==> src/rtl/z80_bus_pkg.sv <==
// Shared Z80 bus types for the decoder and its slaves.
//   Z80MasterBus : CPU-driven address, write data and active-low strobes.
//   Z80SlaveBus  : slave read data plus mwait (1 = ready, 0 = stretch).
//   bus_sel_t    : which slave (or pseudo-slave) owns the current cycle.
//   dec_state_t  : decoder FSM states.
//   OPEN_BUS     : value seen on an undriven data bus.
package z80_bus_pkg;

    typedef struct packed {
        logic [15:0] addr;
        logic [7:0]  dmaster;
        logic        mreq_n;
        logic        iorq_n;
        logic        rd_n;
        logic        wr_n;
        logic        m1_n;
    } Z80MasterBus;

    typedef struct packed {
        logic [7:0] dslave;
        logic       mwait;
    } Z80SlaveBus;

    typedef enum logic [2:0] {
        SEL_ROM,
        SEL_RAM,
        SEL_IO,
        SEL_INTACK,
        SEL_NONE
    } bus_sel_t;

    typedef enum logic [1:0] {
        ST_IDLE,
        ST_WAIT,
        ST_HOLD
    } dec_state_t;

    localparam logic [7:0] OPEN_BUS = 8'hFF;

endpackage

==> src/rtl/z80_wait_counter.sv <==
// Wait-state down-counter for the bus decoder.
//   clk, rst_n  : clock, synchronous active-low reset (count clears to 0)
//   i_load      : load i_load_val this cycle (takes priority over i_dec)
//   i_load_val  : value to load
//   i_dec       : decrement by one, saturating at 0
//   o_last      : count currently equals 1 (last wait cycle)
module z80_wait_counter #(
    parameter int unsigned WAIT_W = 4
) (
    input  logic              clk,
    input  logic              rst_n,
    input  logic              i_load,
    input  logic [WAIT_W-1:0] i_load_val,
    input  logic              i_dec,
    output logic              o_last
);

    logic [WAIT_W-1:0] r_cnt;

    always_ff @(posedge clk) begin
        if (!rst_n) begin
            r_cnt <= '0;
        end else if (i_load) begin
            r_cnt <= i_load_val;
        end else if (i_dec && (r_cnt != '0)) begin
            r_cnt <= r_cnt - WAIT_W'(1);
        end
    end

    assign o_last = (r_cnt == WAIT_W'(1));

endmodule

==> src/rtl/z80_bus_decoder.sv <==
// Z80 bus decoder: classifies each CPU cycle, enables one slave, inserts
// per-slave wait states and muxes the selected slave's read data back.
//   clk, rst_n          : clock, synchronous active-low reset
//   cpu_bus             : CPU master bus (address, data, strobes)
//   cpu_resp            : read data and mwait returned to the CPU
//   rom_ena / rom_resp  : ROM enable and response
//   ram_ena / ram_resp  : RAM enable and response
//   io_ena  / io_resp   : I/O block enable and response
// Every *_WAIT parameter must be below 2**WAIT_W.
//
// state | meaning
// IDLE  | no access in flight; decode is live, an access starts here
// WAIT  | counting down inserted wait cycles, mwait held low
// HOLD  | data phase; held until strobes release and the slave is ready
module z80_bus_decoder
    import z80_bus_pkg::*;
#(
    parameter logic [15:0] ROM_END     = 16'h7FFF,
    parameter logic [15:0] RAM_BASE    = 16'h8000,
    parameter logic [15:0] RAM_END     = 16'hFFFF,
    parameter int unsigned ROM_WAIT    = 1,
    parameter int unsigned RAM_WAIT    = 0,
    parameter int unsigned IO_WAIT     = 0,
    parameter logic [7:0]  INTACK_DATA = 8'hFF,
    parameter int unsigned WAIT_W      = 4
) (
    input  logic        clk,
    input  logic        rst_n,
    input  Z80MasterBus cpu_bus,
    output Z80SlaveBus  cpu_resp,
    output logic        rom_ena,
    input  Z80SlaveBus  rom_resp,
    output logic        ram_ena,
    input  Z80SlaveBus  ram_resp,
    output logic        io_ena,
    input  Z80SlaveBus  io_resp
);

    localparam logic [WAIT_W-1:0] ROM_WV = WAIT_W'(ROM_WAIT);
    localparam logic [WAIT_W-1:0] RAM_WV = WAIT_W'(RAM_WAIT);
    localparam logic [WAIT_W-1:0] IO_WV  = WAIT_W'(IO_WAIT);

    dec_state_t        r_state;
    dec_state_t        w_state_nxt;
    bus_sel_t          r_sel;
    bus_sel_t          w_dec_sel;
    bus_sel_t          w_eff_sel;
    logic              w_rw;
    logic              w_mem;
    logic              w_io;
    logic              w_intack;
    logic              w_access;
    logic              w_in_rom;
    logic              w_in_ram;
    logic [WAIT_W-1:0] w_dec_wait;
    logic [WAIT_W-1:0] w_load_val;
    logic              w_start;
    logic              w_dec;
    logic              w_active;
    logic              w_mwait;
    logic              w_slave_mwait;
    logic              w_cnt_last;
    logic [7:0]        w_dslave;
    logic              w_unused_dmaster;

    // Write data goes straight to the slaves at top level.
    assign w_unused_dmaster = ^cpu_bus.dmaster;

    assign w_rw     = !cpu_bus.rd_n || !cpu_bus.wr_n;
    assign w_mem    = !cpu_bus.mreq_n && w_rw;
    assign w_io     = !cpu_bus.iorq_n && cpu_bus.m1_n && w_rw;
    assign w_intack = !cpu_bus.iorq_n && !cpu_bus.m1_n;
    assign w_access = w_mem || w_io || w_intack;

    // 17-bit compares keep the region checks non-constant when a bound
    // sits at the top of the address space.
    assign w_in_rom = ({1'b0, cpu_bus.addr} <= {1'b0, ROM_END});
    assign w_in_ram = ({1'b0, cpu_bus.addr} >= {1'b0, RAM_BASE}) &&
                      ({1'b0, cpu_bus.addr} <= {1'b0, RAM_END});

    always_comb begin
        w_dec_sel = SEL_NONE;
        if (w_intack) begin
            w_dec_sel = SEL_INTACK;
        end else if (w_io) begin
            w_dec_sel = SEL_IO;
        end else if (w_mem) begin
            if (w_in_rom) begin
                // ROM writes are swallowed: no enable, no wait.
                w_dec_sel = !cpu_bus.rd_n ? SEL_ROM : SEL_NONE;
            end else if (w_in_ram) begin
                w_dec_sel = SEL_RAM;
            end
        end
    end

    always_comb begin
        case (w_dec_sel)
            SEL_ROM: w_dec_wait = ROM_WV;
            SEL_RAM: w_dec_wait = RAM_WV;
            SEL_IO:  w_dec_wait = IO_WV;
            default: w_dec_wait = '0;
        endcase
    end

    // The start cycle already counts as the first wait cycle, so the
    // counter holds the number of WAIT-state cycles still to come.
    assign w_load_val = (w_dec_wait == '0) ? '0 : (w_dec_wait - WAIT_W'(1));

    z80_wait_counter #(
        .WAIT_W     (WAIT_W)
    ) u_wait_cnt (
        .clk        (clk),
        .rst_n      (rst_n),
        .i_load     (w_start),
        .i_load_val (w_load_val),
        .i_dec      (w_dec),
        .o_last     (w_cnt_last)
    );

    always_comb begin
        case (r_sel)
            SEL_ROM: w_slave_mwait = rom_resp.mwait;
            SEL_RAM: w_slave_mwait = ram_resp.mwait;
            SEL_IO:  w_slave_mwait = io_resp.mwait;
            default: w_slave_mwait = 1'b1;
        endcase
    end

    always_ff @(posedge clk) begin
        if (!rst_n) begin
            r_state <= ST_IDLE;
            r_sel   <= SEL_NONE;
        end else begin
            r_state <= w_state_nxt;
            if (w_start) begin
                r_sel <= w_dec_sel;
            end
        end
    end

    always_comb begin
        w_state_nxt = r_state;
        w_start     = 1'b0;
        w_dec       = 1'b0;
        w_active    = 1'b0;
        w_eff_sel   = SEL_NONE;
        w_mwait     = 1'b1;
        case (r_state)
            ST_IDLE: begin
                if (w_access) begin
                    w_start   = 1'b1;
                    w_active  = 1'b1;
                    w_eff_sel = w_dec_sel;
                    if (w_dec_wait != '0) begin
                        w_mwait = 1'b0;
                    end
                    w_state_nxt = (w_dec_wait > WAIT_W'(1)) ? ST_WAIT : ST_HOLD;
                end
            end
            ST_WAIT: begin
                w_active  = 1'b1;
                w_eff_sel = r_sel;
                w_mwait   = 1'b0;
                w_dec     = 1'b1;
                if (w_cnt_last) begin
                    w_state_nxt = ST_HOLD;
                end
            end
            ST_HOLD: begin
                w_active  = 1'b1;
                w_eff_sel = r_sel;
                if (!w_slave_mwait) begin
                    w_mwait = 1'b0;
                end else if (cpu_bus.mreq_n && cpu_bus.iorq_n) begin
                    w_state_nxt = ST_IDLE;
                end
            end
            default: begin
                w_state_nxt = ST_IDLE;
            end
        endcase
    end

    always_comb begin
        w_dslave = OPEN_BUS;
        if (rst_n && w_active) begin
            case (w_eff_sel)
                SEL_ROM:    w_dslave = rom_resp.dslave;
                SEL_RAM:    w_dslave = ram_resp.dslave;
                SEL_IO:     w_dslave = io_resp.dslave;
                SEL_INTACK: w_dslave = INTACK_DATA;
                default:    w_dslave = OPEN_BUS;
            endcase
        end
    end

    // Outputs are forced idle while reset is held so a live CPU cycle
    // cannot leak an enable through the IDLE decode.
    assign rom_ena         = rst_n && w_active && (w_eff_sel == SEL_ROM);
    assign ram_ena         = rst_n && w_active && (w_eff_sel == SEL_RAM);
    assign io_ena          = rst_n && w_active && (w_eff_sel == SEL_IO);
    assign cpu_resp.dslave = w_dslave;
    assign cpu_resp.mwait  = w_mwait || !rst_n;

endmodule

==> config.mk <==
export PLATFORM = ihp-sg13g2
export DESIGN_NAME = z80_bus_decoder
export DESIGN_NICKNAME = d
export VERILOG_FILES = /design/src/rtl/z80_bus_pkg.sv /design/src/rtl/z80_wait_counter.sv /design/src/rtl/z80_bus_decoder.sv
export SDC_FILE = /design/constraint.sdc
export NUM_CORES = 1
export LEC_CHECK = 0
export CORE_AREA = 30 30 93 96
export DETAILED_ROUTE_END_ITERATION = 7
export DIE_AREA = 0 0 123 126
export DONT_BUFFER_PORTS = 1
export GPL_ROUTABILITY_DRIVEN = 0
export SYNTH_ARGS = -nofsm -noshare
export SYNTH_HDL_FRONTEND = slang
export SYNTH_SLANG_ARGS = --single-unit
==> constraint.sdc <==
create_clock -name clk -period 2.85 [get_ports clk]
set_input_delay 0.285 -clock clk [delete_from_list [all_inputs] [get_ports clk]]
set_output_delay 0.285 -clock clk [all_outputs]
set_load 0.02 [all_outputs]
* After elaboration in Yosys (flattened, before gate mapping) *
Cells that the tools add are included.

storage, ports and cells
  register bits after elaboration = 9
  bits of input ports = 58
  word-level logic and storage cells = 78

operators by class
  add/sub/neg operators = 2
  order comparisons = 3
  equality and inequality tests = 11
  mux-type cells = 29
  reductions and logical operators = 30

operator list
  operator                                                                            count
  8-bit one-hot mux with 3 select lines                                               1
  3-bit 2-to-1 mux                                                                    7
  16-bit greater-or-equal comparator, second input constant                           1
  16-bit by 15-bit less-or-equal comparator with 1-bit output, second input constant  1
  4-bit 2-to-1 mux                                                                    3
  1-bit logical AND                                                                   10
  2-bit 2-to-1 mux                                                                    5
  3-bit logical NOT                                                                   3
  8-bit 2-to-1 mux                                                                    1
  4-bit nonzero test                                                                  2
  4-bit by 1-bit subtractor with 4-bit output, second input constant                  2
  1-bit 2-to-1 mux                                                                    7
  3-bit by 1-bit equality test with 1-bit output, second input constant               2
  3-bit by 2-bit equality test with 1-bit output, second input constant               2
  1-bit logical NOT                                                                   6
  2-bit inequality test, second input constant                                        3
  1-bit one-hot mux with 3 select lines                                               2
  2-bit one-hot mux with 3 select lines                                               1
  3-bit one-hot mux with 2 select lines                                               1
  4-bit by 1-bit equality test with 1-bit output, second input constant               1
  4-bit by 1-bit greater-than comparator with 1-bit output, second input constant     1
  4-bit logical NOT                                                                   1
  1-bit logical OR                                                                    4
  4-bit AND reduction                                                                 1
  other kinds (7)                                                                     7

* Logic depth before layout (Yosys ltp) *
Gate-level depths: netlist of run 1.

  word-level depth = 13
  gate-level depth with buffers = 7
  depth with buffers taken out = 5

* Worst setup path before layout of run 1 *
No wires, ideal clock.

  kind = input port to output port
  start point = in cpu_bus[4] (netlist name)
  end point = out io_ena
  arrival = 1032 ps
  slack = 1533 ps
  stages = 6
  cell sequence = and2_2 nor2_1 and4_1 buf_8 nor2_1 nor3_1

between the ends
  cells in the longest elaborated chain, start to end = 9

ends and longest elaborated chain
  item                                            line                    RTL
  from (decl)                                     z80_bus_decoder.sv:29   input Z80MasterBus cpu_bus,
  1-bit logical NOT (*)                           z80_bus_decoder.sv:70   assign w_mem = !cpu_bus.mreq_n && w_rw;
  1-bit logical AND (*)                           z80_bus_decoder.sv:70
  3-bit 2-to-1 mux                                z80_bus_decoder.sv:87   end else if (w_mem) begin
  3-bit 2-to-1 mux                                z80_bus_decoder.sv:85   end else if (w_io) begin
  3-bit 2-to-1 mux                                z80_bus_decoder.sv:83   if (w_intack) begin
  3-bit 2-to-1 mux                                z80_bus_decoder.sv:151  if (w_access) begin
  3-bit one-hot mux with 2 select lines           z80_bus_decoder.sv:149  case (r_state)
  3-bit by 2-bit equality test with 1-bit output  z80_bus_decoder.sv:202  assign io_ena = rst_n && w_active && (w_eff_sel == SEL_IO);
  1-bit logical AND (*)                           z80_bus_decoder.sv:202
  to (decl)                                       z80_bus_decoder.sv:35   output logic io_ena,

Every way passes the cells marked *; elsewhere a longest branch is shown, timed or not.

==> results of run 1 <==
[routing by layer]
layer   GRT usage, %  vias to the layer above
Metal5             0                        -
Metal1             -                      335
Metal2          6.21                      285
Metal4             0                        0
Metal3          5.85                       10
[stage by stage]
step | cells | total power [mW] | cell area [µm²] | utilization [%] | hold slack, ns
after floorplan | 96 | 0.138 | 1130 | - | 0.306
after global placement | 96 | 0.142 | 1080 | 27.0 | 0.329
after detailed placement | 96 | 0.144 | 1080 | 27.0 | 0.333
after CTS | 99 | 0.178 | 1110 | 27.7 | 0.219
after global routing | 99 | 0.186 | 1110 | 27.7 | 0.217
final | 99 | 0.178 | 1110 | 27.7 | 0.218
[synthesized netlist by cell type]
library cell,n,area (µm²)
sg13g2_inv_1,5,27.2
sg13g2_nor2b_1,4,36.3
sg13g2_nand2b_1,2,18.1
sg13g2_a22oi_1,1,10.8
sg13g2_mux2_1,8,145
sg13g2_and2_2,1,10.9
sg13g2_or3_1,2,25.4
sg13g2_a21o_1,3,38.1
sg13g2_nor4_1,1,10.9
sg13g2_a21oi_1,5,45.4
sg13g2_dfrbpq_1,4,196
sg13g2_a21oi_2,2,29.0
sg13g2_nand2_1,10,72.6
sg13g2_nor2_1,5,36.3
sg13g2_buf_8,2,47.2
sg13g2_buf_2,2,18.1
sg13g2_nand3_1,10,90.7
sg13g2_o21ai_1,16,145
sg13g2_or2_1,1,9.07
sg13g2_nor3_1,3,27.2
sg13g2_and4_1,1,14.5
sg13g2_nor2_2,1,10.9
sg13g2_and2_1,2,18.1
sg13g2_buf_4,1,14.5
sg13g2_tiehi,1,7.26
[flip-flops by register name, summed over array words and instances, names as in the netlist]
name     count
r_sel        3
r_state      1
[worst reg2reg max path, delay by kind of cell, from the launching register on]
family / cells / stage delay, ns
flip-flops: 1 / 0.22
buffers and inverters: 1 / 0.17
AND/OR/NAND/NOR: 2 / 0.28
AO/OA/AOI/OAI: 1 / 0.12
[cell families (layout without fill, tap and decap cells)]
family                 after synthesis  in the layout
other                                1              4
AO/OA/AOI/OAI                       27             27
buffers and inverters               10             13
AND/OR/NAND/NOR                     43             43
flip-flops                           4              4
multiplexers                         8              8
[cells in the final DEF (no fill, tap or decap), types with 2 or more instances in the layout]
cell / netlist / routed
sg13g2_buf_2: 2 / 3
sg13g2_nor2_1: 5 / 5
sg13g2_a21oi_2: 2 / 2
sg13g2_o21ai_1: 16 / 16
sg13g2_dfrbpq_1: 4 / 4
sg13g2_nor3_1: 3 / 3
sg13g2_a21o_1: 3 / 3
sg13g2_nand2_1: 10 / 10
sg13g2_buf_1: 0 / 5
sg13g2_nand3_1: 10 / 10
sg13g2_nor2b_1: 4 / 4
sg13g2_or3_1: 2 / 2
sg13g2_mux2_1: 8 / 8
sg13g2_tiehi: 1 / 4
sg13g2_nand2b_1: 2 / 2
sg13g2_and2_1: 2 / 2
sg13g2_a21oi_1: 5 / 5
sg13g2_inv_1: 5 / 5
[report_power, final]
part | switching (mW) | internal [mW]
Sequential | 0.00323 | 0.0805
Combinational | 0.0362 | 0.0235
Clock | 0.0136 | 0.0205
Total | 0.0530 | 0.125
[worst paths after layout]
path,from,endpoint,slack (ns),cells after the start
max reg2reg,r_state[1],r_state[1],1.93,4
max,r_state[1],cpu_resp[6],1.13,6
min reg2reg,r_sel[0],r_sel[0],0.34,2
min,rst_n,r_sel[2],0.22,1
[cell type report]
type | count | area [µm²] | area share [%]
timing repair buffer | 5 | 36.3 | 3.27
multi-input combinational | 78 | 795 | 71.6
sequential | 4 | 196 | 17.6
tie | 4 | 29.0 | 2.61
inverter | 5 | 27.2 | 2.45
clock buffer | 3 | 27.2 | 2.45
==> impl_metrics.json, run 1 <==
{
  "crit_required_ns": 2.57,
  "max_slew.worst_pin.slew_ns": 0.418,
  "synth_cell_type_count": 25,
  "worst_path_dominant_cell_family": "simple AND/OR/NAND/NOR gates",
  "worstSetupStartpointType": "flip-flop",
  "cts_num_sinks": 4,
  "number_of_max_fanout_violations_in_the_final_report": 0,
  "core_area_um2": 4010,
  "rsz0062_at_grt": "no",
  "starting_density_pct": 27.6,
  "share_of_post_route_cells_with_drive_strength_above_1_pct": 7.07,
  "yosys.area_share.xor_xnor_pct": 0,
  "antenna_violating_nets_post_route": 0,
  "cp_max_fo": 6,
  "dr_wl_metal4_um": 16,
  "maximum_number_of_pins_on_one_net_before_global_route_repair": 9,
  "postRouteWirelength_mm": 3.53,
  "clk_transition_reported_paths_ns": 0.03,
  "sequential_fraction_of_the_synthesis_area_pct": 17.7,
  "worstHoldPathType": "primary input to flip-flop",
  "run_status": "complete, no violations",
  "cts-hold-fix-buffers": 0,
  "part_of_the_cycle_the_worst_path_needs_pct": 60.3,
  "report.final.hold_viol_count": 0,
  "core.rowCount": 17,
  "synth_simple_gate_area_share_pct": 34.5,
  "cts-root-to-sink-buffers": 2,
  "max_freq_mhz": 582,
  "routed_via_density": 6.36,
  "root_buffer": "sg13g2_buf_2",
  "worst_slew_margin_rel_pct": 83.3,
  "grt_usage_pct": 3.02,
  "max_transition_viols_final": 0,
  "drt-metal2-wl_mm": 1.55,
  "totalNegativeSetupSlack_ns": 0,
  "dieHeight_um": 126,
  "routed-wl-metal3_mm": 1.96,
  "synthCells": 93,
  "drc": 0,
  "avgRoutedWirePerCell_um": 35.7,
  "global_route.overflow_total": 0,
  "top_layer_used": "Metal4",
  "worst-endpoint-arrival_ns": 1.43,
  "power.density_cell_area_nw_per_um2": 160,
  "postSynthAreaPerCell_um2": 11.9,
  "detailedPlacementHpwl_mm": 3.22,
  "largest_family_of_logic_cells_by_synthesized_area": "simple AND/OR/NAND/NOR gates",
  "first_global_vias": 603,
  "fp.dieW_um": 123,
  "num_antenna_cells": 0,
  "pin_count": 70,
  "fp.dieArea_um2": 15500,
  "p_leak_nw": 183,
  "io_buffers": 0,
  "fillerInstances": 291,
  "cts_setup_buffers": 0,
  "synth-seq-cells": 4,
  "cts_tree": "done",
  "post-route-worst-setup-slack_ns": 1.13,
  "path_class": "flip-flop to output pin",
  "cts_bufs_inserted": 3,
  "timing.critical_path.cells": "nor2_1, a22oi_1, buf_1, mux2_1, o21ai_1, nand3_1",
  "clk_latency_worst_skew_pair_ns": 0.13,
  "setup.worst_path.end_class": "output pin",
  "global_route_wire_length_before_repair_mm": 4.87,
  "antenna_found_initial": 0,
  "ys.warnings.count": 1,
  "ir_worst_vdd_mv": 0.857,
  "setup_viol": 0,
  "drt_iter0_drc": 59,
  "place_worst_setup_slack_ns": 1.16,
  "fin_skew_ns": 0.00203,
  "n_tap_cell": 0,
  "vias": 630,
  "critical_path_buf_inv_count": 1,
  "syn_area_um2": 1100,
  "synth_compound_area_share_pct": 24.3,
  "mux_contribution_to_synthesized_area_pct": 13.1,
  "finish.net_count": 159,
  "shortest_period_the_worst_path_allows_ns": 1.72,
  "maxCapViolCount": 0,
  "flow.area_growth_from_synthesis_pct": 0.492,
  "crit_path_max_incr_delay_ns": 0.28,
  "post_cts_resize_count": 0,
  "critical_path_slowest_stage_cell": "sg13g2_a22oi_1",
  "detailedRoute.firstPassIterationCount": 4,
  "cts-htree-levels": 1
}
Note: power is estimated with default switching activity, not from simulation.
==> inputs of run 2 (changes only) <==
==> constraint.sdc (replaced) <==
create_clock -name clk -period 1.4 [get_ports clk]
set_input_delay 0.14 -clock clk [delete_from_list [all_inputs] [get_ports clk]]
set_output_delay 0.14 -clock clk [all_outputs]
set_load 0.02 [all_outputs]
==> run 2 against run 1 <==
  * Sequential power rose by 100%
  * Via count rose by 6.5%
  * Power is 110% higher
  * First-iteration DRC count decreased by 17%
  * Critical path type unchanged
  * Die area unchanged
  * Critical path depth unchanged
==> impl_metrics.json, run 2 (synthesis results as in run 1) <==
{
  "power.density_cell_area_nw_per_um2": 305,
  "worstHoldPathType": "primary input to flip-flop",
  "clk_transition_reported_paths_ns": 0.03,
  "mostFrequentLayoutCells": "sg13g2_o21ai_1 (16), sg13g2_nand3_1 (10), sg13g2_nand2_1 (10), sg13g2_mux2_1 (8)",
  "cts-root-to-sink-buffers": 2,
  "max_transition_viols_final": 0,
  "pin_count": 70,
  "antenna_violating_nets_post_route": 0,
  "crit_path_max_incr_delay_ns": 0.27,
  "global_route.overflow_total": 0,
  "run_status": "complete, no violations",
  "path_class": "flip-flop to output pin",
  "final_common_cell": "sg13g2_o21ai_1",
  "finish.net_count": 170,
  "postRouteWirelength_mm": 3.61,
  "part_of_the_cycle_the_worst_path_needs_pct": 92.8,
  "cts-hold-fix-buffers": 0,
  "global_route_wire_length_before_repair_mm": 5.13,
  "flow.area_growth_from_synthesis_pct": 12.6,
  "cp_max_fo": 7,
  "worst_slew_margin_rel_pct": 88.9,
  "cts_tree": "done",
  "maxCapViolCount": 0,
  "worst-endpoint-arrival_ns": 1.16,
  "ir_worst_vdd_mv": 2.11,
  "power.total_uw": 380,
  "max_slew.worst_pin.slew_ns": 0.279,
  "starting_density_pct": 27.6,
  "totalNegativeSetupSlack_ns": 0,
  "critical_path_buf_inv_count": 2,
  "vias": 671,
  "p_leak_nw": 174,
  "cts_num_sinks": 4,
  "report.final.hold_viol_count": 0,
  "critical_path_slowest_stage_cell": "sg13g2_and4_1",
  "largest_registers": "r_sel: 3 flops, r_state: 1 flops",
  "crit_required_ns": 1.26,
  "final_util_pct": 31.0,
  "max_freq_mhz": 769,
  "routed_via_density": 6.10,
  "fp.dieArea_um2": 15500,
  "number_of_max_fanout_violations_in_the_final_report": 0,
  "antenna_found_initial": 0,
  "worst_path_dominant_cell_family": "simple AND/OR/NAND/NOR gates",
  "maximum_number_of_pins_on_one_net_before_global_route_repair": 9,
  "dieHeight_um": 126,
  "core_area_um2": 4010,
  "num_antenna_cells": 0,
  "postPlaceCellArea_um2": 1210,
  "drc": 0,
  "rsz0062_at_grt": "no",
  "worstSetupStartpointType": "flip-flop",
  "fin_skew_ns": 0.00132,
  "avgRoutedWirePerCell_um": 32.8,
  "core.rowCount": 17,
  "largest_reg_flops": 3,
  "first_global_vias": 670,
  "clk_latency_worst_skew_pair_ns": 0.14,
  "io_buffers": 0,
  "timing.critical_path.cells": "nor2_1, and4_1, buf_1, o21ai_1, nand3_1, buf_4",
  "fp.dieW_um": 123,
  "setup_viol": 0,
  "worst_hold_slack_ns": 0.0847,
  "cts-htree-levels": 1,
  "detailedRoute.firstPassIterationCount": 4,
  "detailedPlacementHpwl_mm": 3.28,
  "root_buffer": "sg13g2_buf_2",
  "share_of_post_route_cells_with_drive_strength_above_1_pct": 14.5,
  "cts_bufs_inserted": 3,
  "top_register": "r_sel",
  "grt_usage_pct": 3.14,
  "n_tap_cell": 0,
  "drt_iter0_drc": 49,
  "post_route_cell_area_um2": 1240,
  "shortest_period_the_worst_path_allows_ns": 1.30,
  "setup.worst_path.end_class": "output pin"
}
run 2: cell types whose count changed in the layout (fill, tap and decap cells not counted), sizes merged:
cell,change
buf,+11
run 2: report_power, final:
| part | internal (mW) | switching, mW |
|---|---|---|
| logic | 0.0645 | 0.0757 |
| clock network | 0.0417 | 0.0268 |
| registers | 0.164 | 0.00702 |
run 2: final timing paths:
| kind | from | to | slack [ns] | cells past startpoint |
|---|---|---|---|---|
| max | r_state[1] | cpu_resp[2] | 0.10 | 6 |
| min | rst_n | r_sel[2] | 0.08 | 1 |
| max reg2reg | r_sel[0] | r_state[1] | 0.60 | 5 |
| min reg2reg | r_sel[0] | r_sel[0] | 0.34 | 2 |
run 2: layer usage:
layer | wire (µm) | track usage (%) | vias up
Metal5 | 0 | 0 | -
Metal4 | 7 | 0 | 0
Metal3 | 2080 | 6.19 | 4
Metal2 | 1530 | 6.36 | 309
Metal1 | - | - | 358
run 2: cell type report:
cell class | count | area (µm²)
tie | 4 | 29.0
clock buffer | 3 | 27.2
timing repair buffer | 16 | 171
inverter | 5 | 27.2
sequential | 4 | 196
fill | 288 | 2770
multi-input combinational | 78 | 795
run 2: repair_timing:
action / CTS / global route
hold endpoints to repair: 0 / 0
gates resized for setup: 0 / 4
endpoints found under the setup margin: 0 / 8
setup buffers: 0 / 0
run 2: per-stage QoR:
step | worst slack, ns | instances
after global placement | 0.228 | 107
after floorplan | 0.324 | 96
final | 0.100 | 110
after CTS | 0.0491 | 110
after global routing | 0.00800 | 110
after detailed placement | 0.201 | 107
==> inputs of run 3 (changes only) <==
--- a/config.mk
+++ b/config.mk
@@ -5,6 +5,7 @@
 export SDC_FILE = /design/constraint.sdc
 export NUM_CORES = 1
 export LEC_CHECK = 0
+export ABC_AREA = 1
 export CORE_AREA = 30 30 93 96
 export DETAILED_ROUTE_END_ITERATION = 7
 export DIE_AREA = 0 0 123 126
==> run 3 against run 2 <==
  * Die area did not move
  * Critical path depth grew 3
  * First-iteration DRC count up 27%
  * Highest routed layer unchanged
  * Hold slack gained 0.0069 ns
  * Sequential share of layout area is 3.1 points lower
  * Largest power group is now combinational cells
  * Design area increased by 26%
  * Clock power increased by 2%
  * Fmax fell by 0.40%
  * Non-clock buffer count decreased by 3
  * Via count increased by 25%
==> impl_metrics.json, run 3 <==
{
  "fin_skew_ns": 0.00101,
  "worstHoldPathType": "primary input to flip-flop",
  "worst_slew_margin_rel_pct": 89.0,
  "synth-seq-cells": 4,
  "maximum_number_of_pins_on_one_net_before_global_route_repair": 9,
  "drc": 0,
  "antenna_found_initial": 0,
  "pin_count": 70,
  "cts_bufs_inserted": 3,
  "part_of_the_cycle_the_worst_path_needs_pct": 93.2,
  "max_transition_viols_final": 0,
  "top_register": "r_sel",
  "report.final.hold_viol_count": 0,
  "cts_tree": "done",
  "ir_worst_vdd_mv": 2.26,
  "most_used_flip_flop_cell_after_synthesis": "sg13g2_dfrbpq_1",
  "critical_path_buf_inv_count": 3,
  "worst_path_dominant_cell_family": "simple AND/OR/NAND/NOR gates",
  "p_leak_nw": 152,
  "totalNegativeSetupSlack_ns": 0,
  "postRouteWirelength_mm": 4.11,
  "hold_path_depth": 1,
  "clk_latency_worst_skew_pair_ns": 0.14,
  "crit_required_ns": 1.26,
  "fillerInstances": 293,
  "power.sequential.fraction_pct": 35.0,
  "dieHeight_um": 126,
  "terminating_pin_of_the_worst_hold_path": "r_sel[2]",
  "antenna_violating_nets_post_route": 0,
  "intPower_uw": 297,
  "worst-endpoint-arrival_ns": 1.17,
  "run_status": "complete, no violations",
  "detailedPlacementHpwl_mm": 3.59,
  "core.rowCount": 17,
  "post_route_cell_area_um2": 1560,
  "post-route-worst-setup-slack_ns": 0.0950,
  "postPlaceCellArea_um2": 1450,
  "cts-hold-fix-buffers": 0,
  "largest_family_of_logic_cells_by_synthesized_area": "simple AND/OR/NAND/NOR gates",
  "cts_num_sinks": 4,
  "root_buffer": "sg13g2_buf_2",
  "starting_density_pct": 35.1,
  "switching_share_of_power_pct": 40.8,
  "mostFrequentLayoutCells": "sg13g2_inv_1 (32), sg13g2_nor3_1 (17), sg13g2_nand2_2 (16), sg13g2_nand2_1 (12), sg13g2_nor3_2 (12)",
  "max_slew.worst_pin.slew_ns": 0.275,
  "detailedRoute.firstPassIterationCount": 4,
  "vias": 838,
  "num_antenna_cells": 0,
  "routed_via_density": 5.44,
  "switch_pwr_uw": 204,
  "power.density_cell_area_nw_per_um2": 321,
  "ys.warnings.count": 1,
  "final_common_cell": "sg13g2_inv_1",
  "r2r_setup_slack_ns": 0.53,
  "synth_cell_type_count": 21,
  "synth_top_cell_by_area": "sg13g2_dfrbpq_1",
  "mux_contribution_to_synthesized_area_pct": 0,
  "comb_power_share_pct": 51.0,
  "setup_viol": 0,
  "synth_top_cells_by_area": "sg13g2_dfrbpq_1 (14%), sg13g2_nor3_1 (14%), sg13g2_inv_1 (12%)",
  "fp.dieW_um": 123,
  "finish.net_count": 214,
  "post_synth_most_frequent_cells": "sg13g2_inv_1 (32), sg13g2_nor3_1 (21), sg13g2_nand2_2 (16)",
  "io_buffers": 0,
  "number_of_max_fanout_violations_in_the_final_report": 0,
  "timing.critical_path.cells": "inv_4, buf_2, nand3_1, nand2_2, nand2_2, buf_2, nor3_1, nor2_2, nand2_2",
  "setup.worst_path.start": "r_state[1]",
  "core_area_um2": 4010,
  "reg2reg_depth": 6,
  "clk_transition_reported_paths_ns": 0.03,
  "synth_simple_gate_area_share_pct": 61.0,
  "final-seq-area_um2": 198,
  "synthCells": 137,
  "global_route_wire_length_before_repair_mm": 5.99,
  "flow.area_growth_from_synthesis_pct": 11.1,
  "maxCapViolCount": 0,
  "largest_registers": "r_sel: 3 flops, r_state: 1 flops",
  "yosys.area_share.xor_xnor_pct": 0,
  "global_route.overflow_total": 0,
  "cts-root-to-sink-buffers": 2,
  "rr_startpoint": "r_state[1]",
  "multiInputGateArea_um2": 973,
  "critical_path_slowest_stage_cell": "sg13g2_dfrbpq_2",
  "worstHoldStart": "rst_n",
  "worstSetupStartpointType": "flip-flop",
  "reg2reg_to": "r_state[1]",
  "shortest_period_the_worst_path_allows_ns": 1.31,
  "first_global_vias": 864,
  "final_util_pct": 39.0,
  "power_frac_clock_pct": 14.0,
  "synth_compound_area_share_pct": 6.06,
  "path_class": "flip-flop to output pin",
  "crit_path_max_incr_delay_ns": 0.21,
  "yosys.cell_count.top_type": "sg13g2_inv_1",
  "sequential_fraction_of_the_synthesis_area_pct": 13.9,
  "fp.dieArea_um2": 15500,
  "drt_iter0_drc": 62,
  "n_tap_cell": 0,
  "setup.worst_path.end_class": "output pin",
  "syn_area_um2": 1410,
  "crit_path_frequent_cell": "sg13g2_nand2_2",
  "synth.top_cell.area_share_pct": 13.9,
  "cp_max_fo": 8,
  "max_freq_mhz": 766,
  "avgRoutedWirePerCell_um": 26.7,
  "share_of_post_route_cells_with_drive_strength_above_1_pct": 35.1,
  "cts-htree-levels": 1,
  "place_worst_setup_slack_ns": 0.126,
  "largest_reg_flops": 3,
  "grt_usage_pct": 3.52,
  "postSynthAreaPerCell_um2": 10.3
}
[run 3: changes by cell type after synthesis, sizes merged, moves of 4 or more]
cell   change
o21ai     -14
nor2      +12
inv       +30
nor3      +26
nor2b      -4
nand3      -4
mux2       -8
nand2     +18
[run 3: worst max-delay path by stage]
| stage | end | slack (ns) | cells past startpoint |
|---|---|---|---|
| floorplan | ram_ena | 0.29 | 8 |
| global placement | cpu_resp[1] | 0.17 | 8 |
| detailed placement | cpu_resp[6] | 0.13 | 9 |
| CTS | cpu_resp[6] | 0.002 | 9 |
| global route | cpu_resp[5] | -0.005 | 10 |
| finish | cpu_resp[3] | 0.09 | 9 |
[run 3: final cells by class]
class                      count  share of cell area [%]
sequential                     4                    12.7
multi-input combinational     95                    62.3
inverter                      35                    12.8
clock buffer                   3                    1.74
tie                            4                    1.86
timing repair buffer          13                    8.71
[run 3: per-layer routing]
metal | vias up | GRT usage, % | routed length (µm)
Metal1 | 461 | - | -
Metal2 | 361 | 8.16 | 2040
Metal3 | 16 | 6.15 | 2030
Metal4 | 0 | 0 | 40
Metal5 | - | 0 | 0
[run 3: metrics by stage]
| step | total power, mW | cells | hold slack, ns |
|---|---|---|---|
| after floorplan | 0.370 | 140 | 0.227 |
| after global placement | 0.393 | 148 | 0.229 |
| after detailed placement | 0.401 | 148 | 0.230 |
| after CTS | 0.478 | 153 | 0.0908 |
| after global routing | 0.536 | 154 | 0.0827 |
| final | 0.501 | 154 | 0.0917 |
[run 3: power groups by stage]
stage	Clock (mW)	Sequential [mW]	Combinational (mW)
CTS	0.0713	0.175	0.232
global placement	0	0.176	0.217
floorplan	0	0.174	0.197
finish	0.0701	0.176	0.255
detailed placement	0	0.176	0.225
global route	0.0789	0.176	0.281
[run 3: logic make-up (layout without fill, tap and decap cells)]
kind of cell | Yosys count | count (layout)
simple gates | 87 | 87
buf+inv | 37 | 51
compound gates | 8 | 8
flops | 4 | 4
other cells | 1 | 4
[run 3: worst reg2reg max path: stages (launching register included)]
cell	delay (ns)
sg13g2_dfrbpq_2	0.21
sg13g2_inv_4	0.04
sg13g2_buf_2	0.11
sg13g2_nand2_1	0.13
sg13g2_a21oi_2	0.11
sg13g2_inv_1	0.08
sg13g2_nor2_1	0.06
[run 3: what timing repair did]
item,CTS,global route
resized for setup,2,10
setup buffers,2,1
endpoints found under the hold margin,0,0
endpoints found under the setup margin,8,9
